$ cat src/rtl/alfa_pkg.sv
// alfa_pkg: shared definitions for the note display.
//   - note code constants (NOTA_C .. NOTA_B, NOTA_PAUSA)
//   - seven-segment glyphs {a,b,c,d,e,f,g}, active-high
//   - slot_t: one window slot (occupied flag + tone + note code)
//   - glyph(): maps a slot to {seg, dp}
package alfa_pkg;

   localparam logic [2:0] NOTA_C     = 3'd0;
   localparam logic [2:0] NOTA_D     = 3'd1;
   localparam logic [2:0] NOTA_E     = 3'd2;
   localparam logic [2:0] NOTA_F     = 3'd3;
   localparam logic [2:0] NOTA_G     = 3'd4;
   localparam logic [2:0] NOTA_A     = 3'd5;
   localparam logic [2:0] NOTA_B     = 3'd6;
   localparam logic [2:0] NOTA_PAUSA = 3'd7;

   localparam logic [6:0] SEG_C      = 7'b1001110;
   localparam logic [6:0] SEG_D      = 7'b0111101;
   localparam logic [6:0] SEG_E      = 7'b1001111;
   localparam logic [6:0] SEG_F      = 7'b1000111;
   localparam logic [6:0] SEG_G      = 7'b1111011;
   localparam logic [6:0] SEG_A      = 7'b1110111;
   localparam logic [6:0] SEG_B      = 7'b0011111;
   localparam logic [6:0] SEG_PAUSA  = 7'b0000001;
   localparam logic [6:0] SEG_VAZIO  = 7'b0000000;

   typedef struct packed {
      logic       ocupado;
      logic       tom;
      logic [2:0] notas;
   } slot_t;

   // Returns {seg[6:0], dp}. A rest never lights the sharp dot.
   function automatic logic [7:0] glyph(input logic tom, input logic [2:0] notas,
                                        input logic ocupado);
      logic [6:0] s;
      logic       d;
      s = SEG_VAZIO;
      d = 1'b0;
      if (ocupado) begin
         case (notas)
            NOTA_C:  s = SEG_C;
            NOTA_D:  s = SEG_D;
            NOTA_E:  s = SEG_E;
            NOTA_F:  s = SEG_F;
            NOTA_G:  s = SEG_G;
            NOTA_A:  s = SEG_A;
            NOTA_B:  s = SEG_B;
            default: s = SEG_PAUSA;
         endcase
         d = tom && (notas != NOTA_PAUSA);
      end
      return {s, d};
   endfunction

endpackage

$ cat src/rtl/alfa_fifo.sv
// alfa_fifo: synchronous FIFO with registered full/empty flags.
//   clk, rst_n   clock, async active-low reset
//   clear        synchronous flush (wins over push/pop)
//   push, din    write when !full
//   pop, dout    read head (dout is the current head, valid when !empty)
//   full, empty  registered status flags
//   count        occupancy
module alfa_fifo #(
   parameter int DEPTH = 8,
   parameter int W     = 4
) (
   input  logic                         clk,
   input  logic                         rst_n,
   input  logic                         clear,
   input  logic                         push,
   input  logic [W-1:0]                 din,
   input  logic                         pop,
   output logic [W-1:0]                 dout,
   output logic                         full,
   output logic                         empty,
   output logic [$clog2(DEPTH+1)-1:0]   count
);
   localparam int AW = $clog2(DEPTH);
   localparam int CW = $clog2(DEPTH+1);

   logic [W-1:0]  mem [DEPTH];
   logic [AW-1:0] wr_ptr;
   logic [AW-1:0] rd_ptr;
   logic          do_push;
   logic          do_pop;
   logic [CW-1:0] count_nxt;

   assign do_push = push && !full && !clear;
   assign do_pop  = pop && !empty && !clear;
   assign dout    = mem[rd_ptr];

   always_comb begin
      count_nxt = count;
      if (clear)
         count_nxt = '0;
      else if (do_push && !do_pop)
         count_nxt = count + CW'(1);
      else if (do_pop && !do_push)
         count_nxt = count - CW'(1);
   end

   always_ff @(posedge clk or negedge rst_n) begin
      if (!rst_n) begin
         wr_ptr <= '0;
         rd_ptr <= '0;
         count  <= '0;
         full   <= 1'b0;
         empty  <= 1'b1;
      end else begin
         if (clear) begin
            wr_ptr <= '0;
            rd_ptr <= '0;
         end else begin
            if (do_push) wr_ptr <= wr_ptr + AW'(1);
            if (do_pop)  rd_ptr <= rd_ptr + AW'(1);
         end
         count <= count_nxt;
         full  <= (count_nxt == CW'(DEPTH));
         empty <= (count_nxt == '0);
      end
   end

   always_ff @(posedge clk) begin
      if (do_push) mem[wr_ptr] <= din;
   end

endmodule

$ cat src/rtl/alfa_nota_display.sv
// alfa_nota_display: buffers notes from a valid/ready stream, scrolls them
// into an N_DIGITS window at a fixed tempo and scans the window onto a
// multiplexed seven-segment display (dp marks sharps).
//   clk, rst_n              clock, async active-low reset
//   in_valid/in_ready       note handshake; in_tom = sharp, in_notas = code
//   pausa                   freeze scrolling, FIFO keeps accepting
//   limpar                  synchronous clear of FIFO, window, tempo counter
//   seg, dp, digito         registered display drive, active-high
//   nivel                   FIFO occupancy
module alfa_nota_display
   import alfa_pkg::*;
#(
   parameter int N_DIGITS    = 4,
   parameter int DEPTH       = 8,
   parameter int STEP_CYCLES = 50_000_000,
   parameter int SCAN_DIV    = 100_000
) (
   input  logic                         clk,
   input  logic                         rst_n,
   input  logic                         in_valid,
   output logic                         in_ready,
   input  logic                         in_tom,
   input  logic [2:0]                   in_notas,
   input  logic                         pausa,
   input  logic                         limpar,
   output logic [6:0]                   seg,
   output logic                         dp,
   output logic [N_DIGITS-1:0]          digito,
   output logic [$clog2(DEPTH+1)-1:0]   nivel
);
   localparam int SW = $clog2(STEP_CYCLES);
   localparam int DW = (SCAN_DIV > 1) ? $clog2(SCAN_DIV) : 1;
   localparam int PW = $clog2(N_DIGITS);

   logic                 fifo_full;
   logic                 fifo_empty;
   logic [3:0]           fifo_dout;
   logic                 push;
   logic                 pop;
   logic                 tc;

   logic [SW-1:0]        step_cnt;
   logic [DW-1:0]        scan_cnt;
   logic [DW-1:0]        scan_cnt_nxt;
   logic [PW-1:0]        sel;
   logic [PW-1:0]        sel_nxt;
   slot_t [N_DIGITS-1:0] janela;
   slot_t [N_DIGITS-1:0] janela_nxt;
   logic [7:0]           glyph_nxt;

   // full is a flop inside the FIFO, so in_ready stays low for the whole
   // cycle even when a pop frees a slot on the same edge.
   assign in_ready = !fifo_full;
   assign push     = in_valid && !fifo_full && !limpar;
   assign tc       = (step_cnt == SW'(STEP_CYCLES - 1));
   assign pop      = tc && !pausa && !fifo_empty && !limpar;

   alfa_fifo #(
      .DEPTH (DEPTH),
      .W     (4)
   ) u_fifo (
      .clk   (clk),
      .rst_n (rst_n),
      .clear (limpar),
      .push  (push),
      .din   ({in_tom, in_notas}),
      .pop   (pop),
      .dout  (fifo_dout),
      .full  (fifo_full),
      .empty (fifo_empty),
      .count (nivel)
   );

   always_ff @(posedge clk or negedge rst_n) begin
      if (!rst_n)
         step_cnt <= '0;
      else if (limpar)
         step_cnt <= '0;
      else if (!pausa)
         step_cnt <= tc ? '0 : step_cnt + SW'(1);
   end

   always_comb begin
      janela_nxt = janela;
      if (limpar) begin
         janela_nxt = '0;
      end else if (pop) begin
         for (int k = N_DIGITS - 1; k > 0; k--)
            janela_nxt[k] = janela[k-1];
         janela_nxt[0] = {1'b1, fifo_dout};
      end
   end

   always_comb begin
      scan_cnt_nxt = scan_cnt + DW'(1);
      sel_nxt      = sel;
      if (scan_cnt == DW'(SCAN_DIV - 1)) begin
         scan_cnt_nxt = '0;
         sel_nxt      = (sel == PW'(N_DIGITS - 1)) ? '0 : sel + PW'(1);
      end
   end

   // Outputs are built from next-state values so digito and seg/dp move on
   // the same edge and a fresh pop is shown as soon as slot 0 is selected.
   assign glyph_nxt = glyph(janela_nxt[sel_nxt].tom, janela_nxt[sel_nxt].notas,
                            janela_nxt[sel_nxt].ocupado);

   always_ff @(posedge clk or negedge rst_n) begin
      if (!rst_n) begin
         janela   <= '0;
         scan_cnt <= '0;
         sel      <= '0;
         digito   <= N_DIGITS'(1);
         seg      <= SEG_VAZIO;
         dp       <= 1'b0;
      end else begin
         janela   <= janela_nxt;
         scan_cnt <= scan_cnt_nxt;
         sel      <= sel_nxt;
         digito   <= N_DIGITS'(1) << sel_nxt;
         seg      <= glyph_nxt[7:1];
         dp       <= glyph_nxt[0];
      end
   end

endmodule

$ cat config.mk
export PLATFORM = asap7
export DESIGN_NAME = alfa_nota_display
export DESIGN_NICKNAME = d
export VERILOG_FILES = /design/src/rtl/alfa_pkg.sv /design/src/rtl/alfa_fifo.sv /design/src/rtl/alfa_nota_display.sv
export SDC_FILE = /design/constraint.sdc
export NUM_CORES = 1
export LEC_CHECK = 0
export BUFFER_PORTS_ARGS = -buffer_cell BUFx3_ASAP7_75t_R
export CAP_MARGIN = 20
export CORE_AREA = 1.5 1.5 16.6 16.8
export CORNER = TC
export CTS_BUF_LIST = BUFx4_ASAP7_75t_R
export CTS_CLUSTER_SIZE = 10
export DETAILED_ROUTE_END_ITERATION = 12
export DIE_AREA = 0 0 18.1 18.3
export GPL_TIMING_DRIVEN = 1
export HOLD_SLACK_MARGIN = 12.0
export MAX_ROUTING_LAYER = M5
export PLACE_DENSITY_LB_ADDON = 0.08
export SYNTH_ARGS = -nofsm -noshare
export SYNTH_HDL_FRONTEND = slang
export SYNTH_SLANG_ARGS = --single-unit
$ cat constraint.sdc
# times in ps, capacitances in fF
create_clock -name clk -period 490 [get_ports clk]
set_input_delay 73.5 -clock clk [delete_from_list [all_inputs] [get_ports clk]]
set_output_delay 73.5 -clock clk [all_outputs]
set_load 2 [all_outputs]
# ---- Yosys cells after proc, flatten, opt, wreduce, memory -nomap -nowiden
# Memory sizes are Yosys's and may differ from the RTL's.
# Index checks and enable logic that the tools add are counted.
dict set report totals {
  regBits 89
  mem_bits_rw 32
  output_inout_bits 17
  memories 1
}
dict set report op_classes {
  n_addsub 7
  order_cmp 1
  eq_ne 12
  shifts 1
  muxes 22
  reduce_logical 22
}
# name words word_bits read_ports rd_clocked_by_memory_dff wr line_no
set memory_table {}
lappend memory_table {u_fifo.mem 8 4 1 0 1 alfa_fifo.sv:26} ;# logic [W-1:0] mem [DEPTH];
# operator count
set op_table {}
lappend op_table {{$mux 26} 3}
lappend op_table {{$pmux 7 s7} 1}
lappend op_table {{$mux 20} 2}
lappend op_table {{$add 26x1->26 const B} 1}
lappend op_table {{$eq 26x26->1 const B} 1}
lappend op_table {{$add 17x1->17 const B} 1}
lappend op_table {{$eq 17x17->1 const B} 1}
lappend op_table {{$mux 17} 1}
lappend op_table {{$logic_and 1x1->1} 12}
lappend op_table {{$mux 3} 4}
lappend op_table {{$mux 4} 3}
lappend op_table {{$bmux 5 s2} 1}
lappend op_table {{$eq 3x3->1 const B} 3}
lappend op_table {{$mux 7} 1}
lappend op_table {{$add 3x1->3 const B} 2}
lappend op_table {{$eq 3x2->1 const B} 2}
lappend op_table {{$logic_not 1->1} 6}
lappend op_table {{$mux 5} 1}
lappend op_table {{$add 4x1->4 const B} 1}
lappend op_table {{$eq 4x4->1 const B} 1}
lappend op_table {{$logic_not 4->1} 1}
lappend op_table {{$mux 2} 2}
lappend op_table {{$reduce_bool 2->1} 2}
lappend op_table {{$shl 1x2->4 const A} 1}
lappend op_table {{other kinds (9)} 11}

# ---- Longest topological paths before layout
# Gate-level depths: netlist of run 1.
dict set report depth {
  ltp_word 11
  depth_mapped 11
  depth_no_buf 9
}

# ---- Hierarchy
# A second synthesis of run 1 with hierarchy kept.
dict set report unflattened {
  cells_unflattened 678
  area_unflattened_um2 95.484
}
# mod n_inst cells_per_inst area_per_inst_um2
set by_module_without_submodules {}
lappend by_module_without_submodules {alfa_nota_display 1 406 60.974}
lappend by_module_without_submodules {alfa_fifo 1 272 34.511}

# ---- Least setup slack after synthesis of run 1
# No wires, ideal clock.
dict set report synth_timing {
  path_type {register to register}
  from {register step_cnt[14]}
  to {register step_cnt[22]}
  setup_ps 18.9
  arrival_ps 401.5
  required_time_ps 471.1
  setup_slack_ps 69.6
  stages_incl_launch_ff 9
  n_path_buf 0
  synth_period_minus_slack_ps 420.4
  cell_sequence {DFFASRHQNx1 > OR4x1 > OR4x1 > OR5x1 > OR4x1 > OR2x2 > OR3x1 > XOR2x2 > AND2x2}
}
dict set report synth_between {
  elab_chain_cells 4
  elab_cells_between_ends 5
  classes_between {add/sub: 1; eq/ne: 1; mux: 3}
}
# element line_no
set synth_rtl {}
lappend synth_rtl {{start: declaration} alfa_nota_display.sv:42} ;# logic [SW-1:0] step_cnt;
lappend synth_rtl {{start signal: assignment} alfa_nota_display.sv:80} ;# step_cnt <= tc ? '0 : step_cnt + SW'(1);
lappend synth_rtl {{$add 26x1->26 / $eq 26x26->1 (equally long branches)} {alfa_nota_display.sv:80, alfa_nota_display.sv:55}}
lappend synth_rtl {{$mux 26 (*)} alfa_nota_display.sv:80}
lappend synth_rtl {{$mux 26 (*)} alfa_nota_display.sv:79} ;# else if (!pausa)
lappend synth_rtl {{$mux 26 (*)} alfa_nota_display.sv:77} ;# else if (limpar)
# Mark *: on every way between the ends. The rest lies on a longest branch, timed or not. The select of a mux whose other input is x is not followed.
# A chain may end at the register's enable or synchronous reset.

# ---- Final worst setup path of run 1
dict set report layout_timing {
  from {register step_cnt[12]}
  to {register step_cnt[22]}
}
# Same word-level chain as after synthesis.

==> results of run 1 <==
-- metrics by stage --
stage	hold slack (ps)	worst slack (ps)
floorplan	46.83	69.60
finish	20.52	44.66
global placement	57.14	50.38
CTS	20.88	44.19
detailed placement	56.58	44.91
global route	18.72	32.77
-- critical path: cells and delay by family, from the launching register on --
| family | cells | cell delay, ps |
|---|---|---|
| DFF | 1 | 77 |
| and+or+nand+nor | 7 | 310 |
| xor gates and xnor gates | 1 | 39 |
-- worst paths after layout --
| check | start | end | slack (ps) | cells past startpoint |
|---|---|---|---|---|
| worst max-delay path | step_cnt[12] | step_cnt[22] | 45 | 8 |
| max in group asynchronous | rst_n | scan_cnt[14] | 334 | 2 |
| worst min-delay path | rst_n | step_cnt[25] | 21 | 1 |
| min in group clk | in_tom | u_fifo.mem[4][3] | 28 | 2 |
| worst max register to register | step_cnt[12] | step_cnt[22] | 45 | 8 |
| worst min register to register | janela[13] | janela[18] | 54 | 1 |
-- layout make-up --
class	count	area share, %
Sequential cell	121	43.04
Multi-Input combinational cell	394	41.51
Tie cell	89	3.890
Tap cell	112	3.263
Timing Repair Buffer	35	3.059
Inverter	57	2.535
Clock buffer	18	1.836
Clock inverter	13	0.8741
-- state kept, by name, indices dropped and copies added (netlist names), 2 cells and up --
signal,count
janela,20
u_fifo.count,4
step_cnt,26
scan_cnt,17
u_fifo.mem,32
seg,7
sel,2
u_fifo.rd_ptr,3
digito,4
u_fifo.wr_ptr,3
-- cell usage in the layout (no fill, tap or decap), types with 14 or more instances in the layout --
cell type / synthesis / routed
DFFASRHQNx1: 89 / 89
TIEHIx1: 1 / 89
NAND2x1: 87 / 87
INVx1: 54 / 57
OA21x2: 48 / 48
OR3x1: 41 / 41
BUFx3: 4 / 35
DFFHQNx1: 32 / 32
AND2x2: 25 / 25
OAI21x1: 24 / 24
OR4x1: 23 / 23
AND3x1: 19 / 19
OA211x2: 19 / 19
BUFx4: 0 / 18
OR2x2: 14 / 14
XOR2x2: 14 / 14
-- routing by layer --
| layer | GRT usage (%) | wire length [um] |
|---|---|---|
| M7 | - | 0 |
| M6 | - | 0 |
| M5 | 1.520 | 33 |
| M4 | 1.806 | 96 |
| M3 | 11.56 | 790 |
| M2 | 14.27 | 676 |
-- power by group --
part | switching [mW] | total [mW] | internal (mW)
registers | 0.0135 | 0.237 | 0.224
clock network | 0.110 | 0.184 | 0.0742
logic | 0.0309 | 0.0627 | 0.0317
total | 0.154 | 0.484 | 0.330
-- Yosys cell counts (2+ instances only) --
cell	instances
INVx2	3
DFFASRHQNx1	89
OR4x1	23
AOI211x1	3
NAND2x1	87
OR5x1	5
AO21x1	13
OR3x1	41
AND2x2	25
NOR2x1	11
XOR2x2	14
OR2x2	14
OAI21x1	24
AND3x1	19
OAI22x1	2
OA21x2	48
AND5x2	2
DFFHQNx1	32
NOR3x1	7
BUFx2	22
INVx1	54
OA211x2	19
AO31x2	3
OA31x2	2
BUFx4f	3
AND4x1	5
BUFx3	4
AO33x2	4
XNOR2x2	11
AOI21x1	2
-- logic make-up after synthesis --
| family | synth area share [%] |
|---|---|
| DFF | 48.05 |
| AOI/OAI and AO/OA | 16.04 |
| and+or+nand+nor | 25.63 |
| buffers and inverters | 5.563 |
| other | 0.04880 |
| xor gates and xnor gates | 4.668 |
==> flow_summary.toml, run 1 <==
[yosys]
yosysTopAreaCellShare_pct = 37.64
avgSynthCellArea_um2 = 0.1487
ys_async_sr_fraction_pct = 73.55
synth.area.top_cells = "DFFASRHQNx1 38%, DFFHQNx1 10%, NAND2x1 8.5%"
synth_top_area_cell = "DFFASRHQNx1"
synth_cell_type_count = 42
ys_ff_latch = 121
netlist_instances = 603
ys.flop_type = "DFFASRHQNx1"
yosysWarnings = 1
syn_area_um2 = 89.64
ys_seq_area_share_pct = 48.05

[worst_hold_path]
hold_path.class = "in -> async"

[worst_setup_path]
cpMaxStageDelayCell = "DFFASRHQNx1"
critPathLaunchType = "flop"
worst-setup-path-type = "reg -> reg"
crit_path_max_incr_delay_ps = 77
crit_top_cell = "OR4x1"
required_ps = 546
end_kind = "flop"
cp.arrival_ps = 501
path_cells = "OR4x1 > OR4x1 > OR5x1 > OR4x1 > OR2x2 > OR3x1 > XOR2x2 > AND2x2"
path_max_fanout = 4

[clock_network]
cts_max_level = 4
clockBufferDepth = 2
clkLatencyLatePin_ps = 74
postCtsSetupBuffers = 0
cts_repair_resize_count = 0
cts_sinks = 121
cts_made_buffers = 17
cts_hold_buf = 0
cts_tree = "done"
cts_root_buffer = "BUFx4"
clk_pin_slew_worst_paths_ps = 23

[flow_run]
drv_cap = 0

[timing]
tightest_slew_ps = 162.4
report.final.slew_viol_count = 0
fmax_mhz = 2245
rsz0062_at_grt = "false"
fin_skew_ps = 6.344
final.setup.tns_ps = 0
fin_crit_sh_pct = 90.88
finalSetupViolCount = 0
hold_violations = 0
post-route-min-period_ps = 445.3
relSlewSlack_pct = 49.24

[placement]
io_buffers = 25
gp_congestion = 0.5993
dp_hpwl_um = 1135
placed_area_um2 = 97.37
dp.cells = 808

[cells_and_area]
fillers = 1143
final_cells = 839
regArea_um2 = 43.07
layout.nets = 724
drive_gt1_share_pct = 29.16
multi_input_area_um2 = 41.54
syn_to_final_growth_pct = 11.65
diodes = 0
final_util_pct = 43.93
fin_area_um2 = 100.1

[route]
vias_per_cell = 6.799
wl_per_cell_um = 1.901
route.vias.total = 5704
drt-pass1-iter-count = 3
drtIter0Drc = 115
wl_um = 1595
ant_nets = 0
drc_errors = 0

[floorplanning]
num_io_pins = 26
die_w_um = 18.10
die_area_um2 = 331.2
die_y_um = 18.30
core_area_um2 = 227.8
num_rows = 56
start_util_pct = 39.35

[power]
pwr_density_cell_mw_per_mm2 = 4833
cellLeakagePower_nw = 76.29
total_power_mw = 0.4836
irDropWorstVdd_mv = 1.293

[global_routing]
gr-total-overflow = 0
grt_pass1_wl_um = 2583
gr-usage-all-layers_pct = 7.747
grt_max_degree = 51
grt_pass1_vias = 5253

[status]
status = "completed"
Note: power is estimated with default switching activity, not from simulation.
==> run 2, diff against run 1 <==
--- a/config.mk
+++ b/config.mk
@@ -13,7 +13,7 @@
 export CTS_CLUSTER_SIZE = 10
 export DETAILED_ROUTE_END_ITERATION = 12
 export DIE_AREA = 0 0 18.1 18.3
-export GPL_TIMING_DRIVEN = 1
+export GPL_TIMING_DRIVEN = 0
 export HOLD_SLACK_MARGIN = 12.0
 export MAX_ROUTING_LAYER = M5
 export PLACE_DENSITY_LB_ADDON = 0.08
==> flow_summary.toml, run 2 (synthesis gave the netlist of run 1 again) <==
[route]
drt-pass1-iter-count = 4
vias_per_cell = 6.744
ant_nets = 0
drtIter0Drc = 70
route.vias.total = 5820
wl_m2_um = 738
wl_m3_um = 818
drc_errors = 0
wl_m4_um = 86
wl_per_cell_um = 1.946
wl_um = 1679

[worst_setup_path]
critPathLaunchType = "flop"
path_cells = "OR4x1 > OR4x1 > OR5x1 > OR4x1 > OR2x2 > OR3x1 > XOR2x2 > AND2x2"
crit_top_cell = "OR4x1"
crit_path_max_incr_delay_ps = 77
required_ps = 546
cpMaxStageDelayCell = "DFFASRHQNx1"
cp.arrival_ps = 509
worst-setup-path-type = "reg -> reg"
path_max_fanout = 4
end_kind = "flop"
r2r_setup_slack_ps = 38

[floorplanning]
core_area_um2 = 227.8
num_io_pins = 26
die_w_um = 18.10
die_area_um2 = 331.2
start_util_pct = 39.35
num_rows = 56
die_y_um = 18.30

[clock_network]
cts_root_buffer = "BUFx4"
clk_pin_slew_worst_paths_ps = 25
cts_repair_resize_count = 0
cts_sinks = 121
cts_tree = "done"
cts_max_level = 4
cts_made_buffers = 17
clkLatencyLatePin_ps = 75
clockBufferDepth = 2

[cells_and_area]
final_cell_mix = "89 x DFFASRHQNx1, 89 x TIEHIx1, 87 x NAND2x1, 54 x INVx1, 48 x OA21x2"
top_regs = "u_fifo.mem x32, step_cnt x26, janela x20"
layout.nets = 747
diodes = 0
drive_gt1_share_pct = 31.82
final_cells = 863
syn_to_final_growth_pct = 14.93
largest_reg_flops = 32
regMostFlops = "u_fifo.mem"

[global_routing]
gr-total-overflow = 0
grt_pass1_wl_um = 2693
grt_max_degree = 45
gr-usage-all-layers_pct = 8.137
grt_pass1_vias = 5359

[timing]
post-route-min-period_ps = 452.1
fin_ws_ps = 37.93
fmax_mhz = 2212
tightest_slew_ps = 65.15
fin_skew_ps = 5.739
finalSetupViolCount = 0
fin_crit_sh_pct = 92.26
final.setup.tns_ps = 0
relSlewSlack_pct = 79.64
report.final.slew_viol_count = 0
rsz0062_at_grt = "false"
hold_violations = 0
fin_hold_ws_ps = 27.12

[placement]
io_buffers = 23
dpl_worst_slack_ps = 42.96
dp.cells = 828
dp_hpwl_um = 1209
gp_congestion = 0.6010

[worst_hold_path]
hold_path.class = "in -> reg"

[power]
total_power_mw = 0.5085
pwr_density_cell_mw_per_mm2 = 4935
cellLeakagePower_nw = 80.84
irDropWorstVdd_mv = 1.522

[flow_run]
drv_cap = 0

[status]
status = "completed"
run 2: cell count changes in the layout (fill, tap and decap cells not counted), moves of 2 or more:
| cell | before | now |
|---|---|---|
| BUFx2 | 0 | 25 |
| BUFx3 | 35 | 27 |
| INVx3 | 5 | 3 |
| INVx5 | 0 | 4 |
| BUFx4f | 0 | 3 |
| INVx1 | 57 | 54 |
run 2: critical path, delay by kind of cell, from the launching register on:
kind | cells | cell delay (ps)
flip-flops | 1 | 77
AND/OR/NAND/NOR | 7 | 316
XOR/XNOR | 1 | 39
run 2: repair_timing:
item	CTS	global route
hold buffers	3	0
setup buffers	0	0
endpoints found under the hold margin	19	0
run 2: metrics by stage:
step | area, um2 | utilization (%)
after floorplan | 93.49 | -
after global placement | 98.76 | 43.36
after detailed placement | 99.52 | 43.69
after CTS | 103.0 | 45.23
after global routing | 103.0 | 45.23
final | 103.0 | 45.23
run 2: cell type report:
type	count	area, um2
fillers	1169	124.8
flip-flops and latches	121	43.07
multi-input cells	394	41.54
tie cells	89	3.893
well taps	112	3.266
repair buffers	28	2.989
inverters	57	2.537
plain buffers	30	2.449
clock buffers	18	1.837
clock inverters	14	1.443
run 2: path summary, 6_finish.rpt:
path,startpoint,end,cells past startpoint
max,step_cnt[14],step_cnt[22],8
min,in_notas[2],u_fifo.mem[7][2],2
max reg2reg,step_cnt[14],step_cnt[22],8
min reg2reg,janela[9],janela[14],1
max in group asynchronous,rst_n,digito[0],5
min in group asynchronous,rst_n,step_cnt[21],3
run 2: layer usage:
layer	up-vias	part of all wire (%)	global-route usage [%]
M3	191	49	12.02
M5	0	2.1	1.520
M7	-	0	-
M6	0	0	-
M2	3365	44	15.31
M1	2236	-	-
M4	28	5.1	1.770
run 2: where the power goes:
| group | internal, mW | switching, mW |
|---|---|---|
| Clock | 0.0796 | 0.125 |
| Combinational | 0.0343 | 0.0324 |
| Sequential | 0.223 | 0.0137 |
| Total | 0.337 | 0.171 |
==> run 3, diff against run 2 <==
--- a/config.mk
+++ b/config.mk
@@ -7,16 +7,16 @@
 export LEC_CHECK = 0
 export BUFFER_PORTS_ARGS = -buffer_cell BUFx3_ASAP7_75t_R
 export CAP_MARGIN = 20
-export CORE_AREA = 1.5 1.5 16.6 16.8
+export CORE_AREA = 1.5 1.5 17 17.2
 export CORNER = TC
 export CTS_BUF_LIST = BUFx4_ASAP7_75t_R
 export CTS_CLUSTER_SIZE = 10
 export DETAILED_ROUTE_END_ITERATION = 12
-export DIE_AREA = 0 0 18.1 18.3
+export DIE_AREA = 0 0 18.5 18.7
 export GPL_TIMING_DRIVEN = 0
 export HOLD_SLACK_MARGIN = 12.0
 export MAX_ROUTING_LAYER = M5
-export PLACE_DENSITY_LB_ADDON = 0.08
+export SETUP_SLACK_MARGIN = 5.0
 export SYNTH_ARGS = -nofsm -noshare
 export SYNTH_HDL_FRONTEND = slang
 export SYNTH_SLANG_ARGS = --single-unit
==> flow_summary.toml, run 3 (synthesis gave the netlist of run 1 again) <==
[clock_network]
cts_root_buffer = "BUFx4"
cts_hold_buf = 1
clkLatencyLatePin_ps = 76
cts_repair_resize_count = 0
clk_pin_slew_worst_paths_ps = 21
clockBufferDepth = 2
cts_made_buffers = 17
postCtsSetupBuffers = 0
cts_tree = "done"
cts_max_level = 4
cts_sinks = 121

[worst_setup_path]
cp.arrival_ps = 507
critPathLaunchType = "flop"
r2r_setup_slack_ps = 40
crit_top_cell = "OR4x1"
crit-reg2reg-launch = "step_cnt[12]"
path_cells = "OR4x1 > OR4x1 > OR5x1 > OR4x1 > OR2x2 > OR3x1 > XOR2x2 > AND2x2"
r2r-end = "step_cnt[22]"
end_kind = "flop"
worst-setup-path-type = "reg -> reg"
r2r_cells = 8
required_ps = 546
cpMaxStageDelayCell = "DFFASRHQNx1"
crit_path_max_incr_delay_ps = 77
path_max_fanout = 4

[cells_and_area]
layout.nets = 745
final_cell_mix = "89 x DFFASRHQNx1, 89 x TIEHIx1, 87 x NAND2x1, 54 x INVx1, 48 x OA21x2"
largest_reg_flops = 32
drive_gt1_share_pct = 31.64
top_regs = "u_fifo.mem x32, step_cnt x26, janela x20"
final_cells = 863
final_util_pct = 43.12
fin_area_um2 = 102.5
syn_to_final_growth_pct = 14.35
fillers = 1167
diodes = 0
regMostFlops = "u_fifo.mem"

[timing]
fin_crit_sh_pct = 91.90
relSlewSlack_pct = 67.73
finalSetupViolCount = 0
report.final.slew_viol_count = 0
fin_skew_ps = 5.680
fmax_mhz = 2221
tightest_slew_ps = 103.3
post-route-min-period_ps = 450.3
rsz0062_at_grt = "false"
fin_hold_ws_ps = 19.51
hold_violations = 0
fin_ws_ps = 39.70
final.setup.tns_ps = 0

[route]
drc_errors = 0
drt-pass1-iter-count = 4
wl_um = 1628
drtIter0Drc = 112
vias_per_cell = 6.721
wl_per_cell_um = 1.886
route.vias.total = 5800
ant_nets = 0

[power]
total_power_mw = 0.4996
irDropWorstVdd_mv = 1.685
pwr_density_cell_mw_per_mm2 = 4874
cellLeakagePower_nw = 80.30

[placement]
dp.cells = 830
dpl_worst_slack_ps = 46.59
io_buffers = 23
dp_hpwl_um = 1191
placed_area_um2 = 99.46
gp_congestion = 0.6117

[floorplanning]
start_util_pct = 37.71
num_io_pins = 26
die_y_um = 18.70
num_rows = 57
die_area_um2 = 346.0
core_area_um2 = 237.7
die_w_um = 18.50

[global_routing]
grt_pass1_vias = 5472
grt_max_degree = 34
gr-total-overflow = 0
gr-usage-all-layers_pct = 7.730
grt_pass1_wl_um = 2698

[status]
status = "completed"

[worst_hold_path]
hold_path.class = "in -> async"

[flow_run]
drv_cap = 0
[run 3: worst max path at each step]
stage | start | to | slack, ps | depth (start not counted)
after floorplan | step_cnt[14] | step_cnt[22] | 70 | 8
after global placement | limpar | u_fifo.full | 49 | 10
after detailed placement | step_cnt[14] | step_cnt[22] | 47 | 8
after CTS | step_cnt[12] | step_cnt[22] | 41 | 8
after global routing | step_cnt[12] | step_cnt[22] | 32 | 8
final | step_cnt[12] | step_cnt[22] | 40 | 8
[run 3: critical path: cells and delay by family (launching register included)]
family | cells | cell delay [ps]
flops | 1 | 77
simple gates | 7 | 315
xor+xnor | 1 | 39
[run 3: per-layer routing]
layer | GRT usage, % | wire [um] | vias up
M1 | - | - | 2232
M2 | 13.60 | 683 | 3314
M3 | 11.84 | 814 | 224
M4 | 1.794 | 94 | 30
M5 | 1.745 | 36 | 0
M6 | - | 0 | 0
M7 | - | 0 | -
[run 3: layout make-up]
class | instances | area, um2 | share of cell area (%)
sequential | 121 | 43.07 | 42.02
clock buffer | 19 | 1.939 | 1.892
buffer | 30 | 2.449 | 2.390
tap | 114 | 3.324 | 3.243
multi-input combinational | 394 | 41.54 | 40.53
clock inverter | 13 | 1.021 | 0.9957
timing repair buffer | 26 | 2.726 | 2.660
inverter | 57 | 2.537 | 2.475
tie | 89 | 3.893 | 3.798
[run 3: power by group]
group          total [mW]  internal [mW]  switching, mW
Sequential          0.237          0.224         0.0136
Combinational      0.0658         0.0337         0.0320
Clock               0.197         0.0796          0.117
Total               0.500          0.337          0.163
